`config.mk`:
```
export PLATFORM = ihp-sg13g2
export DESIGN_NAME = mem_access_unit
export DESIGN_NICKNAME = d
export VERILOG_FILES = /design/src/rtl/mem_pkg.sv /design/src/rtl/load_formatter.sv /design/src/rtl/mem_access_unit.sv
export SDC_FILE = /design/constraint.sdc
export NUM_CORES = 1
export LEC_CHECK = 0
export BUFFER_PORTS_ARGS = -buffer_cell sg13g2_buf_2
export CORE_MARGIN = 20
export CORE_UTILIZATION = 49
export CTS_CLUSTER_SIZE = 5
export DETAILED_ROUTE_END_ITERATION = 8
export HOLD_SLACK_MARGIN = 0.1
export PLACE_DENSITY = 0.79
export SETUP_SLACK_MARGIN = 0.15
export SLEW_MARGIN = 20
export SYNTH_ARGS = -nofsm -noshare
export SYNTH_HDL_FRONTEND = slang
export SYNTH_HIERARCHICAL = 1
export SYNTH_SLANG_ARGS = --single-unit
```
`constraint.sdc`:
```
create_clock -name clk -period 1 [get_ports clk]
set_input_delay 0.2 -clock clk [delete_from_list [all_inputs] [get_ports clk]]
set_output_delay 0.2 -clock clk [all_outputs]
set_load 0.01 [all_outputs]
```
`src/rtl/mem_pkg.sv`:
```
// ============================================================================
// Module  : mem_pkg
// Purpose : Shared encodings and lane helpers for the data-memory access unit.
// Revision: 1.0 - initial release
// ============================================================================
`timescale 1ns/1ps
`default_nettype none

package mem_pkg;

  localparam logic [1:0] SZ_BYTE = 2'b00;
  localparam logic [1:0] SZ_HALF = 2'b01;
  localparam logic [1:0] SZ_WORD = 2'b10;

  localparam logic [1:0] ST_IDLE = 2'b00;
  localparam logic [1:0] ST_WAIT = 2'b01;
  localparam logic [1:0] ST_DONE = 2'b10;

  localparam logic [7:0] TIMEOUT_CYCLES = 8'd255;

  function automatic logic is_aligned(input logic [1:0] size, input logic [1:0] addr);
    case (size)
      SZ_BYTE: is_aligned = 1'b1;
      SZ_HALF: is_aligned = ~addr[0];
      default: is_aligned = (addr == 2'b00);
    endcase
  endfunction

  function automatic logic [3:0] byte_enable(input logic [1:0] size, input logic [1:0] addr);
    case (size)
      SZ_BYTE: byte_enable = 4'b0001 << addr;
      SZ_HALF: byte_enable = addr[1] ? 4'b1100 : 4'b0011;
      default: byte_enable = 4'b1111;
    endcase
  endfunction

  // Replicate the right-aligned store data into every lane so the byte
  // enables alone pick the target bytes.
  function automatic logic [31:0] store_lanes(input logic [1:0] size, input logic [31:0] data);
    case (size)
      SZ_BYTE: store_lanes = {4{data[7:0]}};
      SZ_HALF: store_lanes = {2{data[15:0]}};
      default: store_lanes = data;
    endcase
  endfunction

endpackage

`default_nettype wire

```
`src/rtl/load_formatter.sv`:
```
// ============================================================================
// Module  : load_formatter
// Purpose : Selects the addressed lane of a read word and sign/zero-extends it.
// Revision: 1.0 - initial release
// ============================================================================
`timescale 1ns/1ps
`default_nettype none

module load_formatter
  import mem_pkg::*;
(
  input  logic [31:0] rdata,
  input  logic [1:0]  addr,
  input  logic [1:0]  size,
  input  logic        is_unsigned,
  output logic [31:0] data
);

  logic [7:0]  w_byte;
  logic [15:0] w_half;

  always_comb begin
    w_byte = 8'h00;
    w_half = 16'h0000;
    data   = rdata;
    case (addr)
      2'b00:   w_byte = rdata[7:0];
      2'b01:   w_byte = rdata[15:8];
      2'b10:   w_byte = rdata[23:16];
      default: w_byte = rdata[31:24];
    endcase
    w_half = addr[1] ? rdata[31:16] : rdata[15:0];
    case (size)
      SZ_BYTE: data = {{24{w_byte[7] & ~is_unsigned}}, w_byte};
      SZ_HALF: data = {{16{w_half[15] & ~is_unsigned}}, w_half};
      default: data = rdata;
    endcase
  end

endmodule

`default_nettype wire

```
`src/rtl/mem_access_unit.sv`:
```
// ============================================================================
// Module  : mem_access_unit
// Purpose : MEM-stage load/store sequencer with ack handshake and timeout.
// Revision: 1.0 - initial release
// ============================================================================
`timescale 1ns/1ps
`default_nettype none

module mem_access_unit
  import mem_pkg::*;
(
  input  logic        clk,
  input  logic        rst,
  input  logic        MEM_memread,
  input  logic        MEM_memwrite,
  input  logic [1:0]  MEM_size,
  input  logic        MEM_unsigned,
  input  logic [31:0] MEM_aluresult,
  input  logic [31:0] MEM_writedata,
  output logic [31:0] MEM_memreaddata,
  output logic        stall,
  output logic        misalign,
  output logic        bus_error,
  output logic        dmem_req,
  output logic        dmem_we,
  output logic [31:0] dmem_addr,
  output logic [31:0] dmem_wdata,
  output logic [3:0]  dmem_be,
  input  logic        dmem_ack,
  input  logic [31:0] dmem_rdata
);

  logic [1:0]  r_state;
  logic [1:0]  w_state_next;
  logic [7:0]  r_count;
  logic [7:0]  w_count_inc;
  logic [31:0] r_addr;
  logic [1:0]  r_lane;
  logic        r_we;
  logic [3:0]  r_be;
  logic [31:0] r_wdata;
  logic [1:0]  r_size;
  logic        r_unsigned;
  logic [31:0] r_readdata;
  logic [31:0] w_fmt;
  logic        w_access;
  logic        w_aligned;
  logic        w_start;
  logic        w_timeout;

  assign w_access    = MEM_memread | MEM_memwrite;
  assign w_aligned   = is_aligned(MEM_size, MEM_aluresult[1:0]);
  assign w_start     = (r_state == ST_IDLE) & w_access & w_aligned;
  assign w_count_inc = r_count + 8'd1;
  // Timeout fires in the WAIT cycle whose missing ack would bring the count to the limit.
  assign w_timeout   = (r_state == ST_WAIT) & ~dmem_ack & (w_count_inc == TIMEOUT_CYCLES);

  always_ff @(posedge clk) begin
    if (rst) r_state <= ST_IDLE;
    else     r_state <= w_state_next;
  end

  always_comb begin
    w_state_next = r_state;
    case (r_state)
      ST_IDLE: if (w_start) w_state_next = ST_WAIT;
      ST_WAIT: if (dmem_ack || w_timeout) w_state_next = ST_DONE;
      default: w_state_next = ST_IDLE;
    endcase
  end

  always_comb begin
    stall     = w_start | (r_state == ST_WAIT);
    dmem_req  = (r_state == ST_WAIT);
    dmem_we   = r_we & (r_state == ST_WAIT);
    misalign  = ~rst & (r_state == ST_IDLE) & w_access & ~w_aligned;
    bus_error = ~rst & w_timeout;
  end

  load_formatter u_load_formatter (
    .rdata       (dmem_rdata),
    .addr        (r_lane),
    .size        (r_size),
    .is_unsigned (r_unsigned),
    .data        (w_fmt)
  );

  always_ff @(posedge clk) begin
    if (rst) begin
      r_count    <= 8'd0;
      r_addr     <= 32'd0;
      r_lane     <= 2'b00;
      r_we       <= 1'b0;
      r_be       <= 4'b0000;
      r_wdata    <= 32'd0;
      r_size     <= SZ_BYTE;
      r_unsigned <= 1'b0;
      r_readdata <= 32'd0;
    end else begin
      if (w_start) begin
        r_count    <= 8'd0;
        r_addr     <= {MEM_aluresult[31:2], 2'b00};
        r_lane     <= MEM_aluresult[1:0];
        r_we       <= ~MEM_memread;
        r_be       <= byte_enable(MEM_size, MEM_aluresult[1:0]);
        r_wdata    <= store_lanes(MEM_size, MEM_writedata);
        r_size     <= MEM_size;
        r_unsigned <= MEM_unsigned;
      end
      if ((r_state == ST_WAIT) && !dmem_ack) r_count <= w_count_inc;
      if ((r_state == ST_WAIT) && !r_we) begin
        if (dmem_ack)       r_readdata <= w_fmt;
        else if (w_timeout) r_readdata <= 32'd0;
      end
    end
  end

  assign dmem_addr       = r_addr;
  assign dmem_wdata      = r_wdata;
  assign dmem_be         = r_be;
  assign MEM_memreaddata = r_readdata;

endmodule

`default_nettype wire
```
Yosys cells after proc, flatten, opt, wreduce, memory -nomap -nowiden
Cells that the tools add are included.

Register bits: 114. Bits of input ports: 104. Output and inout port bits: 105. Logic and storage cells: 67.

Add/subtract/negate cells: 1. Equality and inequality tests: 8. Shifts and indexed selects: 1. Multiplexer cells: 14. Bitwise gates (word level): 19. Reduce and logical (&&, ||, !) cells: 14.

Operators with widths (count): 32-bit case mux with 2 select lines (2); 32-bit two-way mux (2); 8-bit case mux with 3 select lines (1); 16-bit two-way mux (1); 8-bit two-way mux (2); 1-bit AND (11); 2-bit zero test (5); 8-bit by 1-bit adder with 8-bit output (second input constant) (1); 2-bit by 1-bit == test with 1-bit output (second input constant) (4); 8-bit == test (second input constant) (1); 4-bit case mux with 2 select lines (1); 1-bit inverter (6); 2-bit two-way mux (2); 4-bit two-way mux (1); 2-bit case mux with 2 select lines (1); 2-bit AND reduction (2); 2-bit nonzero test (2); 1-bit by 2-bit left shift with 4-bit output (first input constant) (1); 2-bit == test (second input constant) (1); 1-bit logical AND (2); 1-bit zero test (2); 2-bit by 1-bit inequality test with 1-bit output (second input constant) (1); 2-bit inequality test (second input constant) (1); 1-bit bitwise OR (2); 2 further kinds (2).

Logic depth before layout (Yosys ltp)
Gate-level depths: netlist of run 1.

Depth after elaboration: 6. Mapped depth: 9. Depth with buffers taken out: 6.

Modules after synthesis
Netlist of run 1, hierarchy kept.

By module, submodules not included: mem_access_unit (times used 1, cells an instance 581, area an instance 10721.3 µm², seq. area each 5584.7 µm²); load_formatter (times used 1, cells an instance 125, area an instance 1284.0 µm², seq. area each 0.0 µm²).

Worst setup path after synthesis of run 1
OpenSTA, ideal clock, no wires.

Path kind: reg2reg. Start: reg r_lane[1]. End: reg r_readdata[27], in the netlist MEM_memreaddata[27]. Library setup time: 0.121 ns. Arrival: 0.947 ns. Required time: 0.879 ns. Slack: -0.068 ns. Stages on the path, launching flop included: 9. Buffers on the path: 3. Period minus slack after synthesis: 1.068 ns. Cells stage by stage: dfrbpq_1 -> buf_16 -> mux2_1 -> a221oi_1 -> buf_4 -> buf_16 -> a21oi_2 -> nand2_1 -> o21ai_1.

Longest elaborated chain between the ends: 5. Elaborated cells on any way between the ends: 9. Classes of those cells: 2 x eq/ne; 4 x mux; 2 x bitwise; 1 x reduce/logical.

Ends and longest elaborated chain: from (decl) (RTL line mem_access_unit.sv:38) `logic [1:0] r_lane;`; from (signal assigned) (RTL line mem_access_unit.sv:103) `r_lane <= MEM_aluresult[1:0];`; 2-bit == test (tied with other cells) (RTL line load_formatter.sv:26) `case (addr)`; 8-bit case mux with 3 select lines (RTL line load_formatter.sv:26); 1-bit AND (RTL line load_formatter.sv:34) `SZ_BYTE: data = {{24{w_byte[7] & ~is_unsigned}}, w_byte};`; 32-bit case mux with 2 select lines * (RTL line load_formatter.sv:33) `case (size)`; named net w_fmt[27] (RTL line mem_access_unit.sv:45) `logic [31:0] w_fmt;`; 32-bit two-way mux * (RTL line mem_access_unit.sv:112) `if (dmem_ack) r_readdata <= w_fmt;`; to (signal assigned) (RTL line mem_access_unit.sv:112); to (decl) (RTL line mem_access_unit.sv:44) `logic [31:0] r_readdata;`.

Mark *: on every way through the listed nets, which the timed path passes. The rest lies on a longest branch. A chain may end at the register's enable or synchronous reset.

Final worst setup path of run 1
Start: reg r_state[1]. End: reg r_count[6].

Longest elaborated chain between the ends: 4. Elaborated cells on any way between the ends: 7. Classes of those cells: 1 x eq/ne; 1 x mux; 2 x bitwise; 3 x reduce/logical.

Ends and longest elaborated chain: from (decl) (RTL line mem_access_unit.sv:33) `logic [1:0] r_state;`; from (signal assigned) (RTL line mem_access_unit.sv:60) `else r_state <= w_state_next;`; 2-bit zero test (RTL line mem_access_unit.sv:53) `assign w_start = (r_state == ST_IDLE) & w_access & w_aligned;`; 1-bit AND (2 in series) (RTL line mem_access_unit.sv:53); 2-bit nonzero test (no line); to (signal assigned) (RTL line mem_access_unit.sv:110) `if ((r_state == ST_WAIT) && !dmem_ack) r_count <= w_count_inc;`; to (decl) (RTL line mem_access_unit.sv:35) `logic [7:0] r_count;`.

Several ways; a longest one is shown, not always the timed one.

==> flow_summary.ini, run 1 <==
[run_status]
status = complete, but fails checks
violations = max-fanout violations, negative setup slack

[timing]
tns_ns = -51.92
skew_ns = 0.0165
fin_crit_sh_pct = 161
setup_viol = 119
drv_fanout = 1
hold_viol_final = 0
worstMarginPinSlew_ns = 0.245
fmax_mhz = 622
fin_crit_ns = 1.61
slew_violations = 0
rsz0062_at_grt = true
fin_ws_ns = -0.609
hold_slack_ns = 0.112
slew_headroom_pct = 90.2

[critical_path]
critPathMaxFanout = 7
worst-path-buf-inv = 8
cp_slowest_cell = nand4_1
crit_path_cell_trace = nor2_2 -> nand4_1 -> buf_1 -> buf_1 -> buf_1 -> buf_1 -> buf_2 -> buf_8 -> buf_16 -> buf_8 -> nand3_1 -> nand3_1
critical-path-top-delay-family = buffers and inverters
r2r-start = r_state[1]
crit_path_end = r_count[6]
worstSetupStartpoint = r_state[1]
reg2reg_depth = 12
path_class = reg2reg
critPathArrivalTime_ns = 1.82
crit_required_ns = 1.21
critPathMaxStageDelay_ns = 0.22
cp-end-kind = register
timing.rr.end = r_count[6]
rrSetupSlack_ns = -0.61
crit_cells = 12
start_kind = register
cp_common_cell = buf_1

[power_and_ir_drop]
power_frac_comb_pct = 19.0
power.switching_uw = 3880
swShare_pct = 22.8
pwr-share-seq_pct = 40.0
pwr-share-clk_pct = 41.0
p_int_uw = 13100
power_density_nw_per_um2 = 801
leakage_uw = 0.455
ir_drop_v = 0.0151

[clock_tree]
clkTransAtPathRegs_ns = 0.03
cts_made_buffers = 49
numClockSinks = 114
clk_latency_ns = 0.38
htreeDepth = 5
cts_root_buffer = buf_8
tritoncts = done
clk_path_buf_depth = 3

[logic_synthesis]
yosys_warnings = 4
yosys_register_bits = 114
syn_avg_cell_area_um2 = 17.0
synth_area_um2 = 12000
ys_types = 38
syn-instance-count = 706
ys_seq_area_share_pct = 46.5
synth_ff_type = dfrbpq_1

[placement]
dpl_cell_area_um2 = 15300
finalWeightedCongestion = 0.579
io_buffers = 206
dp_hpwl_um = 22800
dp_cells = 1095

[detailed_routing]
wl_um = 53100
first_iter_violations = 1174
dr.pass1.iters = 5
vias = 8844
wl_per_cell_um = 38.4
route.detailed.drc = 0
ant_nets = 0
via_per_inst = 6.39

[cells_and_area]
final_area_um2 = 21200
drive_gt1_share_pct = 46.0
final_cells = 1384
final_nets = 1476
antenna_cells = 0
synthToLayoutAreaGrowth_pct = 76.8

[grt]
antenna_found_initial = 0
gr-usage-all-layers_pct = 14.3
grt_max_degree = 17
grt_pass1_wl_um = 61000
first_global_vias = 7610
overflow = 0

[floorplan]
die-height_um = 197
die_x_um = 197
start_util_pct = 50.9
die_area_um2 = 38600
core_region_area_um2 = 23600
ios = 209
tapCellCount = 0
num_rows = 40

[job]
cap_violations = 0

[worst_hold_path]
hold_class = in2reg
worst min-delay path by stage:
stage | startpoint | end | depth (start not counted)
finish | dmem_rdata[28] | MEM_memreaddata[28] | 5
global route | dmem_rdata[2] | MEM_memreaddata[2] | 5
CTS | dmem_rdata[20] | MEM_memreaddata[20] | 5
detailed placement | dmem_addr[26] | dmem_addr[26] | 2
global placement | dmem_addr[23] | dmem_addr[23] | 2
floorplan | r_lane[0] | r_lane[0] | 2
registers in the layout, summed over array words and instances (netlist names):
register / cells
r_size: 2
r_state: 2
dmem_addr: 30
MEM_memreaddata: 32
r_unsigned: 1
r_count: 8
dmem_wdata: 32
r_we: 1
r_lane: 2
dmem_be: 4
cell families (layout without fill, tap and decap cells):
group / Yosys count / in the layout / synth area share, %
DFF: 114 / 114 / 46.5
buffers and inverters: 109 / 673 / 11.4
AOI/OAI and AO/OA: 152 / 152 / 15.1
other: 2 / 116 / 0.121
muxes: 36 / 36 / 5.46
and+or+nand+nor: 293 / 293 / 21.4
area by class of cell:
type | count | area [um^2]
clock buffers | 49 | 1500
fillers | 502 | 2370
inverters | 55 | 305
flip-flops and latches | 114 | 5720
multi-input cells | 481 | 5440
clock inverters | 14 | 76.2
tie cells | 116 | 842
repair buffers | 555 | 7340
cell usage after synthesis (2+ instances only):
library cell | instances | area, um^2
or4_1 | 3 | 43.5
a22oi_1 | 18 | 195
nand2_2 | 62 | 675
and3_1 | 2 | 25.4
buf_1 | 19 | 138
buf_4 | 6 | 87.1
a21o_1 | 15 | 191
inv_1 | 54 | 294
and2_1 | 8 | 72.6
mux2_1 | 35 | 635
nand3_1 | 9 | 81.6
nor3_1 | 25 | 227
nand2_1 | 101 | 733
a21oi_2 | 60 | 871
dfrbpq_1 | 114 | 5580
o21ai_1 | 42 | 381
buf_16 | 10 | 454
nor2_1 | 49 | 356
a221oi_1 | 3 | 43.5
or2_1 | 5 | 45.4
nand4_1 | 4 | 43.5
nand2b_1 | 4 | 36.3
buf_8 | 15 | 354
buf_2 | 4 | 36.3
nand3b_1 | 2 | 25.4
nor2b_1 | 12 | 109
a21oi_1 | 14 | 127
metal layers:
layer	up-vias	global-route usage (%)	share of wire (%)	routed length (um)
Metal1	3647	-	-	-
Metal2	4230	38.6	46	24600
Metal5	-	0	0.32	171
Metal3	942	18.8	37	19700
Metal4	25	2.25	16	8660
per-stage QoR:
| stage | setup slack (ns) | total power, uW | util (%) |
|---|---|---|---|
| 2_1_floorplan | -0.0345 | 7890 | - |
| 3_3_place_gp | -0.161 | 8520 | 64.9 |
| 3_5_place_dp | -0.406 | 8570 | 64.9 |
| 4_1_cts | -0.368 | 15900 | 84.0 |
| 5_1_grt | -0.652 | 17300 | 90.0 |
| 6_report | -0.609 | 17000 | 90.0 |
worst register-to-register path: cells and delay by family, from the launching register on:
family	cells	stage delay (ns)
AND/OR/NAND/NOR	4	0.57
flip-flops	1	0.20
buffers and inverters	8	0.69
power by group through the flow:
stage / registers [uW] / clock network [uW] / logic [uW]
final: 6800 / 6970 / 3230
after global routing: 6810 / 7180 / 3350
after CTS: 6700 / 6660 / 2550
after detailed placement: 6700 / 0 / 1860
after global placement: 6690 / 0 / 1830
after floorplan: 6730 / 0 / 1160
cells in the final DEF, fill, tap and decap left out, types with 4 or more instances in the layout:
master	count
a22oi_1	18
buf_2	163
mux2_1	35
buf_16	38
or2_1	5
nor3_1	7
nand2_2	109
nand2_1	54
nor2_2	21
nand4_1	4
a21oi_1	10
a21oi_2	64
o21ai_1	42
dfrbpq_2	74
and2_1	8
dfrbpq_1	40
a21o_1	15
buf_1	210
buf_4	8
nor2b_1	11
nand2b_1	4
tiehi	114
buf_8	135
nor2_1	29
nand3_1	9
nor3_2	18
dlygate4sd3_1	50
inv_1	68
timing repair:
item,CTS,global route
cloned,0,0
hold buffers,50,0
resized for setup,155,115
hold endpoints to repair,50,0
pin swaps,82,16
setup buffers,103,73
setup endpoints to repair,211,217
(Power assumes the default switching activity.)
==> run 2: changes to the inputs <==
==> constraint.sdc (replaced) <==
create_clock -name clk -period 1 [get_ports clk]
set_input_delay 0.2 -clock clk [delete_from_list [all_inputs] [get_ports clk]]
set_output_delay 0.2 -clock clk [all_outputs]
set_load 0.1 [all_outputs]
==> run 2 against run 1 <==
The run now fails in 5_1_grt. Synthesized cell count unchanged. Area after synthesis unchanged.
==> flow_summary.ini, run 2 <==
[run_status]
haltStage = 5_1_grt
status = aborted with a tool error
firstError = [ERROR DPL-0033] detailed placement checks failed during check placement.

[logic_synthesis]
synth_ff_type = dfrbpq_1
netlist.area_leader.share_pct = 46.5
yosys_register_bits = 114
yosys_warnings = 4
syn-instance-count = 706
synth_area_um2 = 12000
synth.most_common_cell = dfrbpq_1
synthTopCellsByArea = dfrbpq_1 47%, a21oi_2 7.3%, nand2_1 6.1%, nand2_2 5.6%, mux2_1 5.3%
ys_types = 38
ys_seq_area_share_pct = 46.5
syn_avg_cell_area_um2 = 17.0
yosysTopAreaCell = dfrbpq_1
synth_common_cells = 114 x dfrbpq_1, 101 x nand2_1, 62 x nand2_2, 60 x a21oi_2, 54 x inv_1

[clock_tree]
htreeDepth = 5
numClockSinks = 114
cts_root_buffer = buf_8
clk_path_buf_depth = 3
cts_made_buffers = 49

[timing]
worst_endpoint = bus_error
worstEpCategory = primary output

[floorplan]
die-height_um = 197
start_util_pct = 50.9
ios = 209
num_rows = 40
die_x_um = 197

[placement]
dpl_cell_area_um2 = 15600
io_buffers = 206
place_ws_ns = -0.367
dp_hpwl_um = 22800
finalWeightedCongestion = 0.583

[grt]
antenna_found_initial = 0
grt_max_degree = 17
## run 2: logic make-up after synthesis
| group | after synthesis | share of synthesized area (%) |
|---|---|---|
| AO/OA/AOI/OAI | 152 | 15.1 |
| buffers and inverters | 109 | 11.4 |
| AND/OR/NAND/NOR | 293 | 21.4 |
| multiplexers | 36 | 5.46 |
| other | 2 | 0.121 |
| flip-flops | 114 | 46.5 |
## run 2: what timing repair did
| action | 4_1_cts |
|---|---|
| resized for setup | 459 |
| endpoints found under the setup margin | 217 |
| setup buffers | 65 |
| pin swaps | 21 |
| endpoints found under the hold margin | 57 |
| hold buffers | 56 |
## run 2: metrics by stage
step	std cells	utilization, %	TNS (ns)
4_1_cts	1283	94.6	-16.52
3_3_place_gp	1098	65.9	-10.87
2_1_floorplan	820	-	-3.27
3_5_place_dp	1099	65.9	-16.17
==> run 3: changes to the inputs <==
--- a/config.mk
+++ b/config.mk
@@ -7,12 +7,9 @@
 export LEC_CHECK = 0
 export BUFFER_PORTS_ARGS = -buffer_cell sg13g2_buf_2
 export CORE_MARGIN = 20
-export CORE_UTILIZATION = 49
-export CTS_CLUSTER_SIZE = 5
+export CORE_UTILIZATION = 35
 export DETAILED_ROUTE_END_ITERATION = 8
-export HOLD_SLACK_MARGIN = 0.1
-export PLACE_DENSITY = 0.79
-export SETUP_SLACK_MARGIN = 0.15
+export PLACE_DENSITY_LB_ADDON = 0.15
 export SLEW_MARGIN = 20
 export SYNTH_ARGS = -nofsm -noshare
 export SYNTH_HDL_FRONTEND = slang
==> constraint.sdc (replaced) <==
create_clock -name clk -period 1.3 [get_ports clk]
set_input_delay 0.26 -clock clk [delete_from_list [all_inputs] [get_ports clk]]
set_output_delay 0.26 -clock clk [all_outputs]
set_load 0.1 [all_outputs]
==> run 3 against run 2 <==
The flow now finishes, with violations (max-fanout violations, negative setup slack).
==> flow_summary.ini, run 3 (synthesized netlist as in run 1, its figures left out) <==
[cells_and_area]
fillCellCount = 2034
final_nets = 1241
synthToLayoutAreaGrowth_pct = 38.5
drive_gt1_share_pct = 38.6
final_common_cell = buf_2
antenna_cells = 0
final_area_um2 = 16600
layout_common_cells = 223 x buf_2, 114 x tiehi, 106 x dfrbpq_1

[run_status]
status = complete, but fails checks
violations = max-fanout violations, negative setup slack

[power_and_ir_drop]
ir_drop_v = 0.00774
leakage_uw = 1.16
power_density_nw_per_um2 = 740
power_uw = 12300

[detailed_routing]
wl_per_cell_um = 25.4
metal2_length_um = 15100
routed-wl-metal4_um = 316
dr_wl_metal3_um = 13800
dr.pass1.iters = 4
ant_nets = 0
vias = 5815
via_per_inst = 5.06
first_iter_violations = 197
wl_um = 29200
route.detailed.drc = 0

[critical_path]
r2r-start = r_state[0]
timing.rr.end = dmem_be[0]
path_class = reg2out
reg2reg_depth = 13
worstSetupStartpoint = r_count[3]
cp-end-kind = primary output
start_kind = register
critPathArrivalTime_ns = 1.18
critPathMaxFanout = 3
rrSetupSlack_ns = 0.05
cp_slowest_cell = dfrbpq_2
crit_required_ns = 1.04
crit_path_cell_trace = nand3_1 -> or4_1 -> or2_1 -> nor2_2 -> buf_16
crit_path_end = bus_error
critPathMaxStageDelay_ns = 0.19

[timing]
slew_headroom_pct = 86.9
skew_ns = 0.00435
hold_slack_ns = 0.0619
fmax_mhz = 694
rsz0062_at_grt = true
fin_ws_ns = -0.141
drv_fanout = 1
setup_viol = 3
worstMarginPinSlew_ns = 0.330
fin_crit_sh_pct = 111
slew_violations = 0
hold_viol_final = 0
fin_crit_ns = 1.44

[floorplan]
core_region_area_um2 = 33500
start_util_pct = 35.8
ios = 209
tapCellCount = 0
num_rows = 48
die-height_um = 225
die_area_um2 = 50700
die_x_um = 225

[clock_tree]
clk_path_buf_depth = 3
clk_latency_ns = 0.36
htreeDepth = 5
numClockSinks = 114
cts_made_buffers = 49
hold_buffers = 0
clkTransAtPathRegs_ns = 0.02
tritoncts = done
cts_root_buffer = buf_8

[placement]
dpl_cell_area_um2 = 14700
dp_hpwl_um = 23400
finalWeightedCongestion = 0.563
io_buffers = 206

[job]
cap_violations = 0

[grt]
grt_pass1_wl_um = 44000
grt_max_degree = 17
overflow = 0
antenna_found_initial = 0
gr-usage-all-layers_pct = 7.67
first_global_vias = 6216

[worst_hold_path]
hold_depth = 3
hold_class = in2reg
[run 3: layout make-up]
class / instances / area [um^2] / share of cell area (%)
inverters: 55 / 312 / 1.88
multi-input cells: 481 / 5080 / 30.5
clock inverters: 14 / 76.2 / 0.458
clock buffers: 49 / 1500 / 9.05
tie cells: 116 / 842 / 5.06
repair buffers: 320 / 3210 / 19.3
flip-flops and latches: 114 / 5600 / 33.7
[run 3: through the flow]
stage / setup TNS (ns) / setup slack, ns / utilization, % / std cells
6_report: -0.192 / -0.141 / 49.6 / 1149
5_1_grt: -0.460 / -0.210 / 49.6 / 1149
4_1_cts: -0.467 / -0.185 / 49.5 / 1154
3_5_place_dp: -0.290 / -0.0427 / 43.9 / 1061
3_3_place_gp: -0.233 / -0.0338 / 43.9 / 1061
2_1_floorplan: -0.0858 / -0.0858 / - / 820
[run 3: repair_timing]
action                                 in CTS  in global routing
endpoints found under the hold margin       0                  0
gates resized for setup                    19                 16
pin swaps                                   7                 10
setup endpoints to repair                   5                 59
setup buffers                              30                  7
[run 3: report_power, final]
part | internal (uW) | switching (uW) | total (uW)
clock network | 3670 | 1440 | 5120
registers | 5040 | 79.8 | 5120
logic | 658 | 1410 | 2070
[run 3: layer usage]
metal	vias up	global-route usage, %	part of all wire (%)
Metal5	-	0	0
Metal4	0	0	1.1
Metal3	60	12.9	47
Metal2	2569	18.3	52
Metal1	3186	-	-
[run 3: worst min-delay path by stage]
stage / from / end / slack (ns)
detailed placement: MEM_memreaddata[16] / MEM_memreaddata[16] / 0.29
finish: MEM_aluresult[27] / dmem_addr[27] / 0.06
CTS: MEM_aluresult[4] / dmem_addr[4] / 0.04
global route: MEM_aluresult[27] / dmem_addr[27] / 0.03
floorplan: r_count[7] / r_count[7] / 0.28
global placement: MEM_memreaddata[25] / MEM_memreaddata[25] / 0.29
[run 3: worst max-delay path, delay by kind of cell, from the launching register on]
kind,cells,cell delay (ns)
and+or+nand+nor,4,0.52
DFF,1,0.19
buffers and inverters,1,0.11
==> run 4: changes to the inputs <==
==> constraint.sdc (replaced) <==
create_clock -name clk -period 1.4 [get_ports clk]
set_input_delay 0.28 -clock clk [delete_from_list [all_inputs] [get_ports clk]]
set_output_delay 0.28 -clock clk [all_outputs]
set_load 0.1 [all_outputs]
==> run 4 against run 3 <==
The run still ends with max-fanout violations, negative setup slack unresolved. Via count fell by 1.3%. First-iteration DRC count rose by 5.6%. Combinational power fell by 13%. Flip-flop and latch count did not move. Critical path type unchanged. Largest cell class unchanged. Largest power group is now clock.
==> flow_summary.ini, run 4 (synthesized netlist as in run 1, its figures left out) <==
[run_status]
status = complete, but fails checks
violations = max-fanout violations, negative setup slack

[clock_tree]
cts_made_buffers = 49
clk_path_buf_depth = 3
numClockSinks = 114
htreeDepth = 5
hold_buffers = 0
cts_root_buffer = buf_8
clkTransAtPathRegs_ns = 0.03
clk_latency_ns = 0.37
tritoncts = done

[timing]
fin_crit_sh_pct = 105
slew_headroom_pct = 86.0
fin_ws_ns = -0.0723
slew_violations = 0
setup_viol = 1
rsz0062_at_grt = true
worstMarginPinSlew_ns = 0.352
skew_ns = 0.00884
fmax_mhz = 679
fin_crit_ns = 1.47
hold_viol_final = 0
drv_fanout = 1
hold_slack_ns = 0.0790

[detailed_routing]
via_per_inst = 5.08
wl_um = 28700
route.detailed.drc = 0
dr.pass1.iters = 4
routed-wl-metal4_um = 488
first_iter_violations = 208
dr_wl_metal3_um = 13200
wl_per_cell_um = 25.4
vias = 5739
metal2_length_um = 14900
ant_nets = 0

[floorplan]
die_area_um2 = 50700
die-height_um = 225
num_rows = 48
tapCellCount = 0
core_region_area_um2 = 33500
die_x_um = 225
start_util_pct = 35.8
ios = 209

[worst_hold_path]
hold_class = in2reg

[critical_path]
worstSetupStartpoint = r_count[6]
crit_required_ns = 1.12
critPathMaxFanout = 4
reg2reg_depth = 8
r2r-start = r_count[6]
crit_path_end = bus_error
cp-end-kind = primary output
critPathArrivalTime_ns = 1.19
path_class = reg2out
start_kind = register
timing.rr.end = MEM_memreaddata[15]
rrSetupSlack_ns = 0.13

[cells_and_area]
synthToLayoutAreaGrowth_pct = 34.6
fillCellCount = 2074
layout_common_cells = 219 x buf_2, 114 x tiehi, 108 x dfrbpq_1
final_cells = 1130
final_common_cell = buf_2
antenna_cells = 0
drive_gt1_share_pct = 37.3
final_nets = 1222

[power_and_ir_drop]
ir_drop_v = 0.0176
power_uw = 11300
power_density_nw_per_um2 = 701
leakage_uw = 1.17

[placement]
dp_hpwl_um = 23100
place_ws_ns = -0.0330
dp_cells = 1057
finalWeightedCongestion = 0.568
io_buffers = 206

[grt]
gr-usage-all-layers_pct = 7.61
first_global_vias = 6276
grt_max_degree = 17
antenna_found_initial = 0
grt_pass1_wl_um = 43700
overflow = 0

[job]
cap_violations = 0
## run 4: cell types whose count changed in the layout (fill, tap and decap cells not counted), sizes merged
cell / delta
buf: -19
## run 4: timing repair
item,in CTS,in global routing
resized for setup,6,5
setup endpoints to repair,2,4
setup buffers,6,4
pin swaps,4,5
## run 4: area by class of cell
cell class	instances	area, um^2	share of cell area (%)
clock buffer	49	1500	9.31
clock inverter	14	76.2	0.471
inverter	55	305	1.89
multi-input combinational	481	5060	31.3
sequential	114	5600	34.6
tie	116	842	5.21
timing repair buffer	301	2780	17.2
## run 4: power breakdown
part | internal (uW) | switching, uW
clock network | 3410 | 1370
logic | 516 | 1280
registers | 4680 | 72.7
total | 8610 | 2720
## run 4: per-layer routing
| layer | track usage (%) | up-vias | share of wire, % |
|---|---|---|---|
| Metal5 | 0 | - | 0 |
| Metal4 | 0.173 | 0 | 1.7 |
| Metal3 | 12.4 | 63 | 46 |
| Metal2 | 18.6 | 2535 | 52 |
| Metal1 | - | 3141 | - |
## run 4: critical path, stage by stage, from the launching register on
cell and delay, ns:
dfrbpq_2 0.20, nand2_2 0.05, or4_1 0.22, or2_1 0.13
nor2_2 0.10, buf_16 0.11
## run 4: per-stage QoR
| stage | utilization (%) | instance area [um^2] | setup TNS (ns) |
|---|---|---|---|
| after CTS | 48.1 | 16100 | -0.117 |
| final | 48.2 | 16200 | -0.0723 |
| after global placement | 43.2 | 14500 | -0.0444 |
| after global routing | 48.2 | 16200 | -0.160 |
| after floorplan | - | 12900 | -0.0245 |
| after detailed placement | 43.2 | 14500 | -0.165 |
## run 4: worst min-delay path by stage
stage / startpoint / to / slack, ns / depth (start not counted)
2_1_floorplan: r_count[7] / r_count[7] / 0.28 / 2
3_3_place_gp: dmem_be[0] / dmem_be[0] / 0.29 / 2
3_5_place_dp: MEM_memreaddata[31] / MEM_memreaddata[31] / 0.29 / 2
4_1_cts: MEM_aluresult[3] / dmem_addr[3] / 0.05 / 3
5_1_grt: MEM_aluresult[3] / dmem_addr[3] / 0.05 / 3
6_report: MEM_aluresult[3] / dmem_addr[3] / 0.08 / 3
